## config.mk

```make
export PLATFORM = ihp-sg13g2
export DESIGN_NAME = mem_readout_sched
export DESIGN_NICKNAME = d
export VERILOG_FILES = /design/src/rtl/mem_readout_pkg.sv /design/src/rtl/mem_readout_sched_prio_pick.sv /design/src/rtl/mem_readout_sched.sv
export SDC_FILE = /design/constraint.sdc
export NUM_CORES = 1
export LEC_CHECK = 0
export ABC_AREA = 1
export BUFFER_PORTS_ARGS = -buffer_cell sg13g2_buf_4
export CAP_MARGIN = 20
export CORE_MARGIN = 20
export CORE_UTILIZATION = 25
export CTS_CLUSTER_SIZE = 4
export DETAILED_ROUTE_END_ITERATION = 12
export SYNTH_ARGS = -nofsm -noshare
export SYNTH_HDL_FRONTEND = slang
export SYNTH_SLANG_ARGS = --single-unit
```

## constraint.sdc

```tcl
create_clock -name clk -period 1.8 [get_ports clk]
set_input_delay 0.36 -clock clk [delete_from_list [all_inputs] [get_ports clk]]
set_output_delay 0.36 -clock clk [all_outputs]
set_load 0.005 [all_outputs]
```

## src/rtl/mem_readout_pkg.sv

```systemverilog
// rtl/mem_readout_pkg.sv - shared types and constants for the memory readout scheduler
//
// Purpose: select-code width/encoding, the scheduler state type and the
//          index-to-select mapping used by mem_readout_sched.
// Contents:
//   NMEM_MAX  - largest memory count the 4-bit select code can address
//   SEL_W     - mux select width
//   SEL_IDLE  - select code driven when no memory is being read
//   state_t   - IDLE / PICK / READ / DONE
//   sel_code  - memory index -> mux select (index + 1)
package mem_readout_pkg;

  localparam int NMEM_MAX = 14;
  localparam int SEL_W    = 4;

  localparam logic [SEL_W-1:0] SEL_IDLE = 4'b1111;

  typedef enum logic [1:0] {
    IDLE = 2'd0,
    PICK = 2'd1,
    READ = 2'd2,
    DONE = 2'd3
  } state_t;

  // Select code 0 is unused by the mux; memory i maps to i+1.
  function automatic logic [SEL_W-1:0] sel_code(input logic [SEL_W-1:0] idx);
    return idx + 4'd1;
  endfunction

endpackage

```

## src/rtl/mem_readout_sched_prio_pick.sv

```systemverilog
// rtl/mem_readout_sched_prio_pick.sv - lowest-index-first priority encoder
//
// Purpose: combinational encoder returning the lowest set bit of a mask.
// Ports:
//   i_mask [N-1:0]     - request mask, bit i is memory i
//   o_idx  [SEL_W-1:0] - index of the lowest set bit (0 when none set)
//   o_any              - at least one bit of i_mask is set
module prio_pick
  import mem_readout_pkg::*;
#(
  parameter int N = 12
) (
  input  logic [N-1:0]     i_mask,
  output logic [SEL_W-1:0] o_idx,
  output logic             o_any
);

  // Scan from the top down so the lowest set index is the last one written.
  always_comb begin
    o_idx = '0;
    o_any = 1'b0;
    for (int i = N - 1; i >= 0; i--) begin
      if (i_mask[i]) begin
        o_idx = SEL_W'(i);
        o_any = 1'b1;
      end
    end
  end

endmodule

```

## src/rtl/mem_readout_sched.sv

```systemverilog
// rtl/mem_readout_sched.sv - readout scheduler walking non-empty memory blocks into the stream mux
//
// Purpose: on start, snapshot which memories hold data and their entry
//          counts, then stream one read address per accepted beat for each
//          non-empty memory (memory 0 first), driving the mux select.
// Ports:
//   clk        - clock, rising edge
//   reset_n    - asynchronous active-low reset
//   start      - event start, honoured only in IDLE
//   flush      - synchronous abort back to IDLE, no done
//   has_dat    - per-memory non-empty flag
//   nent       - per-memory entry counts, memory i at [i*ADDR_W +: ADDR_W]
//   out_ready  - downstream accepts the current beat
//   out_valid  - sel/rd_addr describe a read beat
//   sel        - mux select (i+1 for memory i, 4'b1111 otherwise)
//   rd_addr    - entry address within the selected memory
//   busy       - scheduler not in IDLE
//   done       - one-cycle pulse when the event has drained
//   none       - pulses with done when the event had no pending memory
module mem_readout_sched
  import mem_readout_pkg::*;
#(
  parameter int NMEM   = 12,
  parameter int ADDR_W = 6
) (
  input  logic                   clk,
  input  logic                   reset_n,
  input  logic                   start,
  input  logic                   flush,
  input  logic [NMEM-1:0]        has_dat,
  input  logic [NMEM*ADDR_W-1:0] nent,
  input  logic                   out_ready,
  output logic                   out_valid,
  output logic [SEL_W-1:0]       sel,
  output logic [ADDR_W-1:0]      rd_addr,
  output logic                   busy,
  output logic                   done,
  output logic                   none
);

  state_t                   r_state;
  logic [NMEM-1:0]          r_pend;
  logic [NMEM*ADDR_W-1:0]   r_nent;
  logic [SEL_W-1:0]         r_cur;
  logic                     r_any_sent;

  logic                     r_out_valid;
  logic [SEL_W-1:0]         r_sel;
  logic [ADDR_W-1:0]        r_rd_addr;
  logic                     r_busy;
  logic                     r_done;
  logic                     r_none;

  logic [NMEM-1:0]          w_snap_pend;
  logic [ADDR_W-1:0]        w_cur_cnt;
  logic [SEL_W-1:0]         w_pick_idx;
  logic                     w_pick_any;
  logic [NMEM-1:0]          w_pend_clr;
  logic                     w_xfer;
  logic                     w_last;

  // A memory only counts as pending when its flag and its count agree.
  always_comb begin
    w_snap_pend = '0;
    for (int i = 0; i < NMEM; i++) begin
      w_snap_pend[i] = has_dat[i] && (nent[i*ADDR_W +: ADDR_W] != '0);
    end
  end

  // Entry count of the memory currently being read, from the snapshot.
  always_comb begin
    w_cur_cnt = '0;
    for (int i = 0; i < NMEM; i++) begin
      if (r_cur == SEL_W'(i)) begin
        w_cur_cnt = r_nent[i*ADDR_W +: ADDR_W];
      end
    end
  end

  prio_pick #(
    .N(NMEM)
  ) u_prio_pick (
    .i_mask (r_pend),
    .o_idx  (w_pick_idx),
    .o_any  (w_pick_any)
  );

  assign w_pend_clr = r_pend & ~(NMEM'(1) << w_pick_idx);
  assign w_xfer     = r_out_valid && out_ready;
  assign w_last     = (r_rd_addr == (w_cur_cnt - ADDR_W'(1)));

  always_ff @(posedge clk or negedge reset_n) begin
    if (!reset_n) begin
      r_state     <= IDLE;
      r_pend      <= '0;
      r_nent      <= '0;
      r_cur       <= '0;
      r_any_sent  <= 1'b0;
      r_out_valid <= 1'b0;
      r_sel       <= SEL_IDLE;
      r_rd_addr   <= '0;
      r_busy      <= 1'b0;
      r_done      <= 1'b0;
      r_none      <= 1'b0;
    end else if (flush) begin
      r_state     <= IDLE;
      r_pend      <= '0;
      r_out_valid <= 1'b0;
      r_sel       <= SEL_IDLE;
      r_busy      <= 1'b0;
      r_done      <= 1'b0;
      r_none      <= 1'b0;
    end else begin
      // done/none are single-cycle pulses unless re-armed below.
      r_done <= 1'b0;
      r_none <= 1'b0;
      unique case (r_state)
        IDLE: begin
          if (start) begin
            r_pend     <= w_snap_pend;
            r_nent     <= nent;
            r_any_sent <= 1'b0;
            r_busy     <= 1'b1;
            r_state    <= PICK;
          end
        end
        PICK: begin
          if (!w_pick_any) begin
            r_done  <= 1'b1;
            r_none  <= !r_any_sent;
            r_state <= DONE;
          end else begin
            r_cur       <= w_pick_idx;
            r_rd_addr   <= '0;
            r_pend      <= w_pend_clr;
            r_any_sent  <= 1'b1;
            r_out_valid <= 1'b1;
            r_sel       <= sel_code(w_pick_idx);
            r_state     <= READ;
          end
        end
        READ: begin
          if (w_xfer) begin
            if (w_last) begin
              // Memory drained: one bubble cycle in PICK before the next one.
              r_out_valid <= 1'b0;
              r_sel       <= SEL_IDLE;
              r_state     <= PICK;
            end else begin
              r_rd_addr <= r_rd_addr + ADDR_W'(1);
            end
          end
        end
        DONE: begin
          r_busy  <= 1'b0;
          r_state <= IDLE;
        end
        default: begin
          r_out_valid <= 1'b0;
          r_sel       <= SEL_IDLE;
          r_busy      <= 1'b0;
          r_state     <= IDLE;
        end
      endcase
    end
  end

  assign out_valid = r_out_valid;
  assign sel       = r_sel;
  assign rd_addr   = r_rd_addr;
  assign busy      = r_busy;
  assign done      = r_done;
  assign none      = r_none;

endmodule

```

* After elaboration in Yosys (flattened, before gate mapping)
Index checks and enable logic that the tools add are counted.
** Word-level totals
- Bits in registers :: 105
- Input port bits :: 89
- Word-level logic and storage cells :: 153
- Output and inout bits :: 14
** Operators by class
- Bitwise operators :: 3
- Add/subtract/negate cells :: 3
- Reduce and logical (&&, ||, !) cells :: 41
- Muxes and demuxes :: 71
- Shifts and indexed selects :: 1
- Equal/unequal tests :: 23
** Operators by type and width (count)
- $mux W6 :: 15
- $reduce_bool A6 Y1 :: 12
- $mux W4 :: 16
- $mux W12 :: 3
- $mux W1 :: 26
- $pmux W12 S2 :: 1
- $eq A4 B3 Y1 const B :: 4
- $eq A4 B4 Y1 const B :: 4
- $logic_and A1 B1 Y1 :: 13
- $and A12 B12 Y12 :: 1
- $ne A3 B3 Y1 const B :: 4
- $not A12 Y12 :: 1
- $pmux W6 S2 :: 1
- $reduce_and A3 Y1 :: 4
- $shl A1 B4 Y12 const A :: 1
- $reduce_bool A3 Y1 :: 3
- $eq A4 B2 Y1 const B :: 2
- $mux W2 :: 4
- $ne A2 B2 Y1 const B :: 4
- $pmux W2 S4 :: 1
- $pmux W4 S2 :: 1
- $reduce_and A4 Y1 :: 2
- $add A6 B1 Y6 const B :: 1
- $eq A6 B6 Y1 :: 1
- 13 further kinds :: 17

* Logic depth before layout (Yosys ltp)
Gate-level depths: netlist of run 1.
- Word-level depth :: 19
- Depth in mapped cells :: 21

* By module
From an unflattened synthesis of run 1, not the netlist that was laid out.
** Second synthesis, totals
- Cells, all modules :: 676
- Area, all modules :: 10443.6 um2
** Modules (own cells, without submodules)
- mem_readout_sched :: times used 1, cells each 640, sequential area each 5143.8 um2, area each 10135.2 um2
- prio_pick :: times used 1, cells each 36, sequential area each 0.0 um2, area each 308.4 um2

* Worst setup path after synthesis of run 1
No wires, ideal clock.
- Path kind :: flip-flop to flip-flop
- Start point :: register r_cur[2]
- End point :: register r_rd_addr[4], in the netlist rd_addr[4]
- Data required time :: 1672 ps
- Period minus slack after synthesis :: 1658 ps
- Slack :: 142 ps
- Arrival time :: 1530 ps
- Path buffers :: 3
- Cell stages (with the launch flop) :: 19
- Path through :: dfrbpq_1 nor2_2 buf_8 buf_16 nand3_1 nand2_2 nor2_2 nand3_1 nor2_2 nand4_1 xnor2_1 nor2_2 nand3_1 nand2_2 nand2_1 nand2_2 buf_8 nand2_1 o21ai_1
** On the way
- Longest elaborated chain between the ends :: 17
** Ends and longest elaborated chain
- start: declaration :: line mem_readout_sched.sv:44 : logic [SEL_W-1:0] r_cur;
- start signal: assignment :: line mem_readout_sched.sv:133 : r_cur <= w_pick_idx;
- $logic_not A4 Y1 :: line mem_readout_sched.sv:74 : if (r_cur == SEL_W'(i)) begin
- $mux W6 (11 in a row) :: line mem_readout_sched.sv:74
- $mux W6 (*) :: line mem_readout_sched.sv:74
- $sub A6 B1 Y6 (*) :: line mem_readout_sched.sv:90 : assign w_last = (r_rd_addr == (w_cur_cnt - ADDR_W'(1)));
- $eq A6 B6 Y1 (*) :: line mem_readout_sched.sv:90
- $ne A2 B2 Y1 (no source line) (*)
- $reduce_and A5 Y1 (no source line) (*)
- end signal: assignment :: line mem_readout_sched.sv:150 : r_rd_addr <= r_rd_addr + ADDR_W'(1);
- end: declaration :: line mem_readout_sched.sv:49 : logic [ADDR_W-1:0] r_rd_addr;
Every way passes the cells marked *; elsewhere a longest branch is shown, timed or not.
A chain may end at the register's enable or synchronous reset.

==> impl_metrics.yaml, run 1 <==
timing:
  max_slew_margin_pct: 86.6
  min_period_over_period_pct: 111
  finalWorstSetupSlack_ns: -0.195
  fmax_mhz: 501
  finalSetupTns_ns: -0.716
  tightest_slew_ns: 0.337
  hold_viol_final: 0
  min_period_ns: 1.99
  drv_slew: 0
  fin_skew_ns: 0.00546
  rsz0062_at_grt: "yes"
  setup_viol_count_final: 12
  drv_fanout: 1
setup_path:
  start_kind: "register"
  ff2ff_setup_slack_ns: -0.19
  cp_data_arrival_time_ns: 2.16
  critical_path_buf_inv_count: 23
  crit_top_cell: "buf_1"
  crit_slowest_cell: "dfrbpq_2"
  required_ns: 1.96
  path_delay_family: "buffers and inverters"
  path_cells: "inv_4 > buf_1 > buf_1 > buf_1 > buf_1 > buf_1 > buf_1 > buf_1 > buf_1 > buf_1 > buf_1 > buf_1 > buf_1 > buf_1 > buf_1 > buf_1 > buf_1 > buf_1 > buf_1 > buf_1 > buf_1 > buf_1 > buf_1 > o21ai_1"
  path_class: "reg2reg"
  critPathMaxFanout: 4
  worstSetupEndpointType: "register"
  cp_slowest_stage_delay_ns: 0.23
finish:
  diodes: 0
  drive_above_1_share_pct: 22.3
  area_growth_pct: 29.4
  final_common_cell: "buf_4"
  final_cell_mix: "107 x buf_4, 101 x nand2_1, 101 x dfrbpq_1, 96 x inv_1, 90 x buf_1"
  fin_nets: 1012
  instances_no_fill: 928
global_route:
  grt_pass1_vias: 5567
  grt_max_degree: 17
  grt_pass1_wl_um: 39100
  antenna_found_initial: 0
  overflow: 0
  track_usage_pct: 6.03
die:
  start_util_pct: 25.5
  coreArea_um2: 40900
  dieWidth_um: 244
  die_area_um2: 59700
  die_h_um: 244
  tapCellCount: 0
  rows: 53
  io_pins: 103
routing:
  drtIter0Drc: 278
  wl_metal2_um: 13400
  maxUsedRoutingLayer: "Metal4"
  drt_first_pass_iters: 5
  viasPerCell: 5.77
  antenna_left: 0
  route.detailed.drc: 0
  metal4_length_um: 1130
  wire_per_inst_um: 29.1
  vias: 5350
  dr_wl_metal3_um: 12500
  routed_wl_um: 27000
clocking:
  cts_sinks: 105
  cts_tree: "built"
  ctsHoldBuffers: 0
  cts_buffers: 17
  clk_latency_ns: 0.30
  cts_root_buf: "buf_8"
  cts_htree_levels: 4
  cts.path.max_buffers: 2
  path_clk_slew_ns: 0.03
logic_synthesis:
  syn_area_um2: 10400
  yosys_warnings: 1
  ys_seq_area_share_pct: 49.3
  synth-seq-cells: 105
  syn_avg_cell_area_um2: 14.8
  synth_cell_type_count: 27
  syn_nets: 794
  synth_cells: 705
placed_design:
  gp_congestion: 0.513
  dp.cells: 864
  hpwlAfterDp_um: 22300
  io_buffers: 102
pwr:
  p_leak_uw: 1.79
  power_density_nw_per_um2: 766
  peakVddDrop_mv: 11.2
min_path:
  min_path_type: "in2reg"
outcome:
  violations: "max-fanout violations, negative setup slack"
  outcome: "finished with violations"
run:
  max_cap_viol_count: 0
-- worst paths after layout --
path                            start    endpoint  depth (start not counted)
setup / recovery             r_cur[2]    r_cur[2]                         24
hold / removal               nent[16]  r_nent[16]                          3
setup reg to reg             r_cur[2]    r_cur[2]                         24
hold reg to reg            r_any_sent        none                          1
max in group asynchronous     reset_n  r_nent[45]                          3
min in group asynchronous     reset_n  r_nent[25]                          1
-- cell usage after synthesis --
cell type	instances	area share (%)
nor2_2	14	1.5
inv_4	4	0.42
buf_16	1	0.43
nand4_1	9	0.94
a21o_1	3	0.37
mux2_1	33	5.7
nand3_1	72	6.3
nor4_1	6	0.63
nand2_1	117	8.1
nor3_1	16	1.4
nor2b_1	9	0.78
nand2b_1	3	0.26
inv_1	89	4.6
nor2b_2	1	0.12
and3_1	1	0.12
a22oi_1	11	1.1
nor2_1	85	5.9
xnor2_1	3	0.42
inv_2	3	0.21
o21ai_1	41	3.6
buf_8	7	1.6
dfrbpq_1	105	49
buf_1	15	1.0
buf_2	1	0.087
a21oi_1	47	4.1
and2_1	2	0.17
nand2_2	7	0.73
-- flip-flops by register name, summed over array words and instances, names as in the netlist --
signal and count:
sel 4, r_nent 72, r_state 2, r_cur 4
none 1, done 1, rd_addr 6, r_any_sent 1
r_pend 12, busy 1, out_valid 1
-- cell type report --
| class | instances | area (um2) |
|---|---|---|
| multi-input cells | 480 | 4490 |
| repair buffers | 223 | 2510 |
| clock inverters | 7 | 38.1 |
| clock buffers | 17 | 749 |
| flip-flops and latches | 105 | 5150 |
| inverters | 96 | 550 |
| fillers | 2721 | 27400 |
-- metal layers --
metal,GRT usage (%),vias to the layer above
Metal1,-,2835
Metal2,14.3,2404
Metal3,10.2,111
Metal4,0,0
Metal5,0,-
-- logic make-up (layout without fill, tap and decap cells) --
kind of cell / count (synthesis) / in the layout / synth area share [%]
xor gates and xnor gates: 3 / 3 / 0.418
DFF: 105 / 105 / 49.3
muxes: 33 / 33 / 5.74
AOI/OAI and AO/OA: 102 / 102 / 9.16
buffers and inverters: 120 / 343 / 8.42
and+or+nand+nor: 342 / 342 / 26.9
-- stage by stage --
stage               cell area (um2)  hold slack (ns)  worst slack (ns)  util (%)  total power, uW
detailed placement            12300            0.261           -0.0886      30.0             7970
global route                  13500            0.180            -0.312      33.0            10900
floorplan                     10400            0.236             0.142         -             6900
CTS                           13200            0.201           -0.0347      32.2            10100
global placement              12300            0.248           -0.0733      30.0             7910
finish                        13500            0.223            -0.195      33.0            10300
-- worst min-delay path: cells and delay by family --
kind | cells | cell delay [ns]
and+or+nand+nor | 1 | 0.04
buffers and inverters | 1 | 0.06
AOI/OAI and AO/OA | 1 | 0.04
-- power by group --
group          switching [uW]  internal, uW
Clock                     683          1340
Sequential                488          4530
Combinational            1770          1520
Total                    2940          7400
-- what timing repair did --
item	4_1_cts	5_1_grt
pin swaps	16	27
gates resized for setup	10	26
setup buffers	11	30
hold endpoints to repair	0	0
setup endpoints to repair	11	13
Power figures use the tool's default switching activity.
==> run 2, diff against run 1 <==
==> constraint.sdc (replaced) <==
create_clock -name clk -period 1.8 [get_ports clk]
set_input_delay 0.45 -clock clk [delete_from_list [all_inputs] [get_ports clk]]
set_output_delay 0.45 -clock clk [all_outputs]
set_load 0.005 [all_outputs]
==> run 2 against run 1 <==
  * Critical path type unchanged
  * Core utilization decreased by 0.81 points
  * Critical path depth decreased by 6
  * The run still ends with max-fanout violations, negative setup slack unresolved
  * Register-to-register slack improved by 0.12 ns
==> impl_metrics.yaml, run 2 (synthesis gave the netlist of run 1 again) <==
outcome:
  outcome: "finished with violations"
  violations: "max-fanout violations, negative setup slack"
setup_path:
  start_kind: "register"
  critPathMaxFanout: 7
  path_cells: "buf_2 > nor2_2 > buf_8 > nor2b_2 > nand2_1 > o21ai_1 > nor2_1 > nor2b_2 > nand4_1 > buf_2 > xnor2_1 > nor2_2 > nand3_1 > nand2_2 > nand2_2 > nand2_2 > nand3_1 > nand2_1"
  cp_data_arrival_time_ns: 2.05
  worstSetupEndpointType: "register"
  path_depth: 18
  startpoint: "r_cur[0]"
  ff2ff_setup_slack_ns: -0.08
  regToRegStartpoint: "r_cur[0]"
  crit_slowest_cell: "dfrbpq_2"
  path_delay_family: "simple AND/OR/NAND/NOR gates"
  r2r_end: "sel[1]"
  crit_end: "sel[1]"
  path_class: "reg2reg"
  required_ns: 1.98
  reg2reg_depth: 18
  critical_path_buf_inv_count: 3
  cp_slowest_stage_delay_ns: 0.22
  crit_top_cell: "nand2_2"
die:
  start_util_pct: 25.5
  die_h_um: 244
  io_pins: 103
  coreArea_um2: 40900
  rows: 53
  die_area_um2: 59700
  tapCellCount: 0
  dieWidth_um: 244
placed_design:
  hpwlAfterDp_um: 22400
  gp_congestion: 0.521
  place_area_um2: 12300
  pre_cts_ws_ns: -0.127
  io_buffers: 102
clocking:
  cts_buffers: 17
  cts.path.max_buffers: 2
  path_clk_slew_ns: 0.03
  cts_tree: "built"
  cts_htree_levels: 4
  cts_sinks: 105
  clk_latency_ns: 0.30
  ctsHoldBuffers: 0
  cts_root_buf: "buf_8"
finish:
  fin_nets: 980
  final_common_cell: "nand2_1"
  diodes: 0
  nFillCells: 2721
  final_core_util_pct: 32.2
  area_growth_pct: 26.2
  largest_register_ffs: 72
  fin_area_um2: 13200
  final_cell_mix: "115 x nand2_1, 105 x buf_4, 101 x dfrbpq_1, 96 x inv_1, 84 x nor2_1"
  drive_above_1_share_pct: 20.2
  top_register: "r_nent"
timing:
  setup_viol_count_final: 11
  rsz0062_at_grt: "yes"
  hold_viol_final: 0
  fmax_mhz: 533
  finalWorstSetupSlack_ns: -0.0779
  tightest_slew_ns: 0.341
  max_slew_margin_pct: 86.4
  min_period_over_period_pct: 104
  drv_fanout: 1
  finalSetupTns_ns: -0.674
  drv_slew: 0
  fin_skew_ns: 0.00864
  min_period_ns: 1.88
pwr:
  power_density_nw_per_um2: 769
  p_seq_share_pct: 49.4
  p_int_uw: 7280
  switchingPower_uw: 2840
  p_total_uw: 10100
  clockPowerShare_pct: 20.0
  p_sw_share_pct: 28.1
  pwr-share-comb_pct: 30.6
  peakVddDrop_mv: 24.4
  p_leak_uw: 1.81
routing:
  metal4_length_um: 769
  route.detailed.drc: 0
  maxUsedRoutingLayer: "Metal4"
  wl_metal2_um: 13200
  drtIter0Drc: 276
  antenna_left: 0
  wire_per_inst_um: 29.1
  vias: 5119
  dr_wl_metal3_um: 12100
  viasPerCell: 5.71
  routed_wl_um: 26100
  drt_first_pass_iters: 4
global_route:
  grt_max_degree: 17
  overflow: 0
  grt_pass1_vias: 5446
  grt_pass1_wl_um: 38400
  antenna_found_initial: 0
  track_usage_pct: 5.92
min_path:
  min_path_type: "reg2reg"
run:
  max_cap_viol_count: 0
-- run 2: cell types whose count changed in the layout (fill, tap and decap cells not counted), sizes merged --
cell / before / now
buf: 240 / 208
-- run 2: area by class of cell --
class | instances | area (um2) | area share [%]
clock buffers | 17 | 749 | 5.69
clock inverters | 7 | 38.1 | 0.289
inverters | 96 | 550 | 4.18
multi-input cells | 480 | 4440 | 33.7
flip-flops and latches | 105 | 5150 | 39.1
repair buffers | 191 | 2240 | 17.0
-- run 2: worst reg2reg max path, stage delays in order, from the launching register on --
cell and delay, ns:
dfrbpq_2 0.22, buf_2 0.10, nor2_2 0.05, buf_8 0.09
nor2b_2 0.09, nand2_1 0.04, o21ai_1 0.08, nor2_1 0.09
nor2b_2 0.14, nand4_1 0.12, buf_2 0.11, xnor2_1 0.11
nor2_2 0.06, nand3_1 0.09, nand2_2 0.05, nand2_2 0.06
nand2_2 0.06, nand3_1 0.13, nand2_1 0.07
-- run 2: metrics by stage --
step           std cells  hold WS, ns
5_1_grt              896        0.246
4_1_cts              894        0.264
6_report             896        0.264
3_3_place_gp         866        0.242
2_1_floorplan        705        0.236
3_5_place_dp         866        0.259
-- run 2: routing by layer --
metal   vias to the layer above  track usage, %
Metal1                     2767               -
Metal2                     2257            14.0
Metal3                       95            9.98
Metal4                        0          0.0664
Metal5                        -               0
-- run 2: power groups by stage --
stage / combinational [uW] / clock [uW] / sequential (uW)
floorplan: 2100 / 0 / 4800
global placement: 2890 / 0 / 5030
detailed placement: 2940 / 0 / 5030
CTS: 3020 / 2060 / 5020
global route: 3430 / 2150 / 5090
finish: 3100 / 2020 / 5000
-- run 2: how the worst min path moves through the flow --
stage	slack, ns	from	cells after the start	endpoint
after floorplan	0.24	r_any_sent	1	none
after global placement	0.24	r_any_sent	1	none
after detailed placement	0.26	r_any_sent	1	none
after CTS	0.26	r_any_sent	1	none
after global routing	0.25	nent[27]	3	r_nent[27]
final	0.26	r_any_sent	1	none
-- run 2: repair_timing --
item                                    4_1_cts  5_1_grt
pin swaps                                     2        5
endpoints found under the setup margin       13       13
gates resized for setup                       8        7
setup buffers                                 4        2
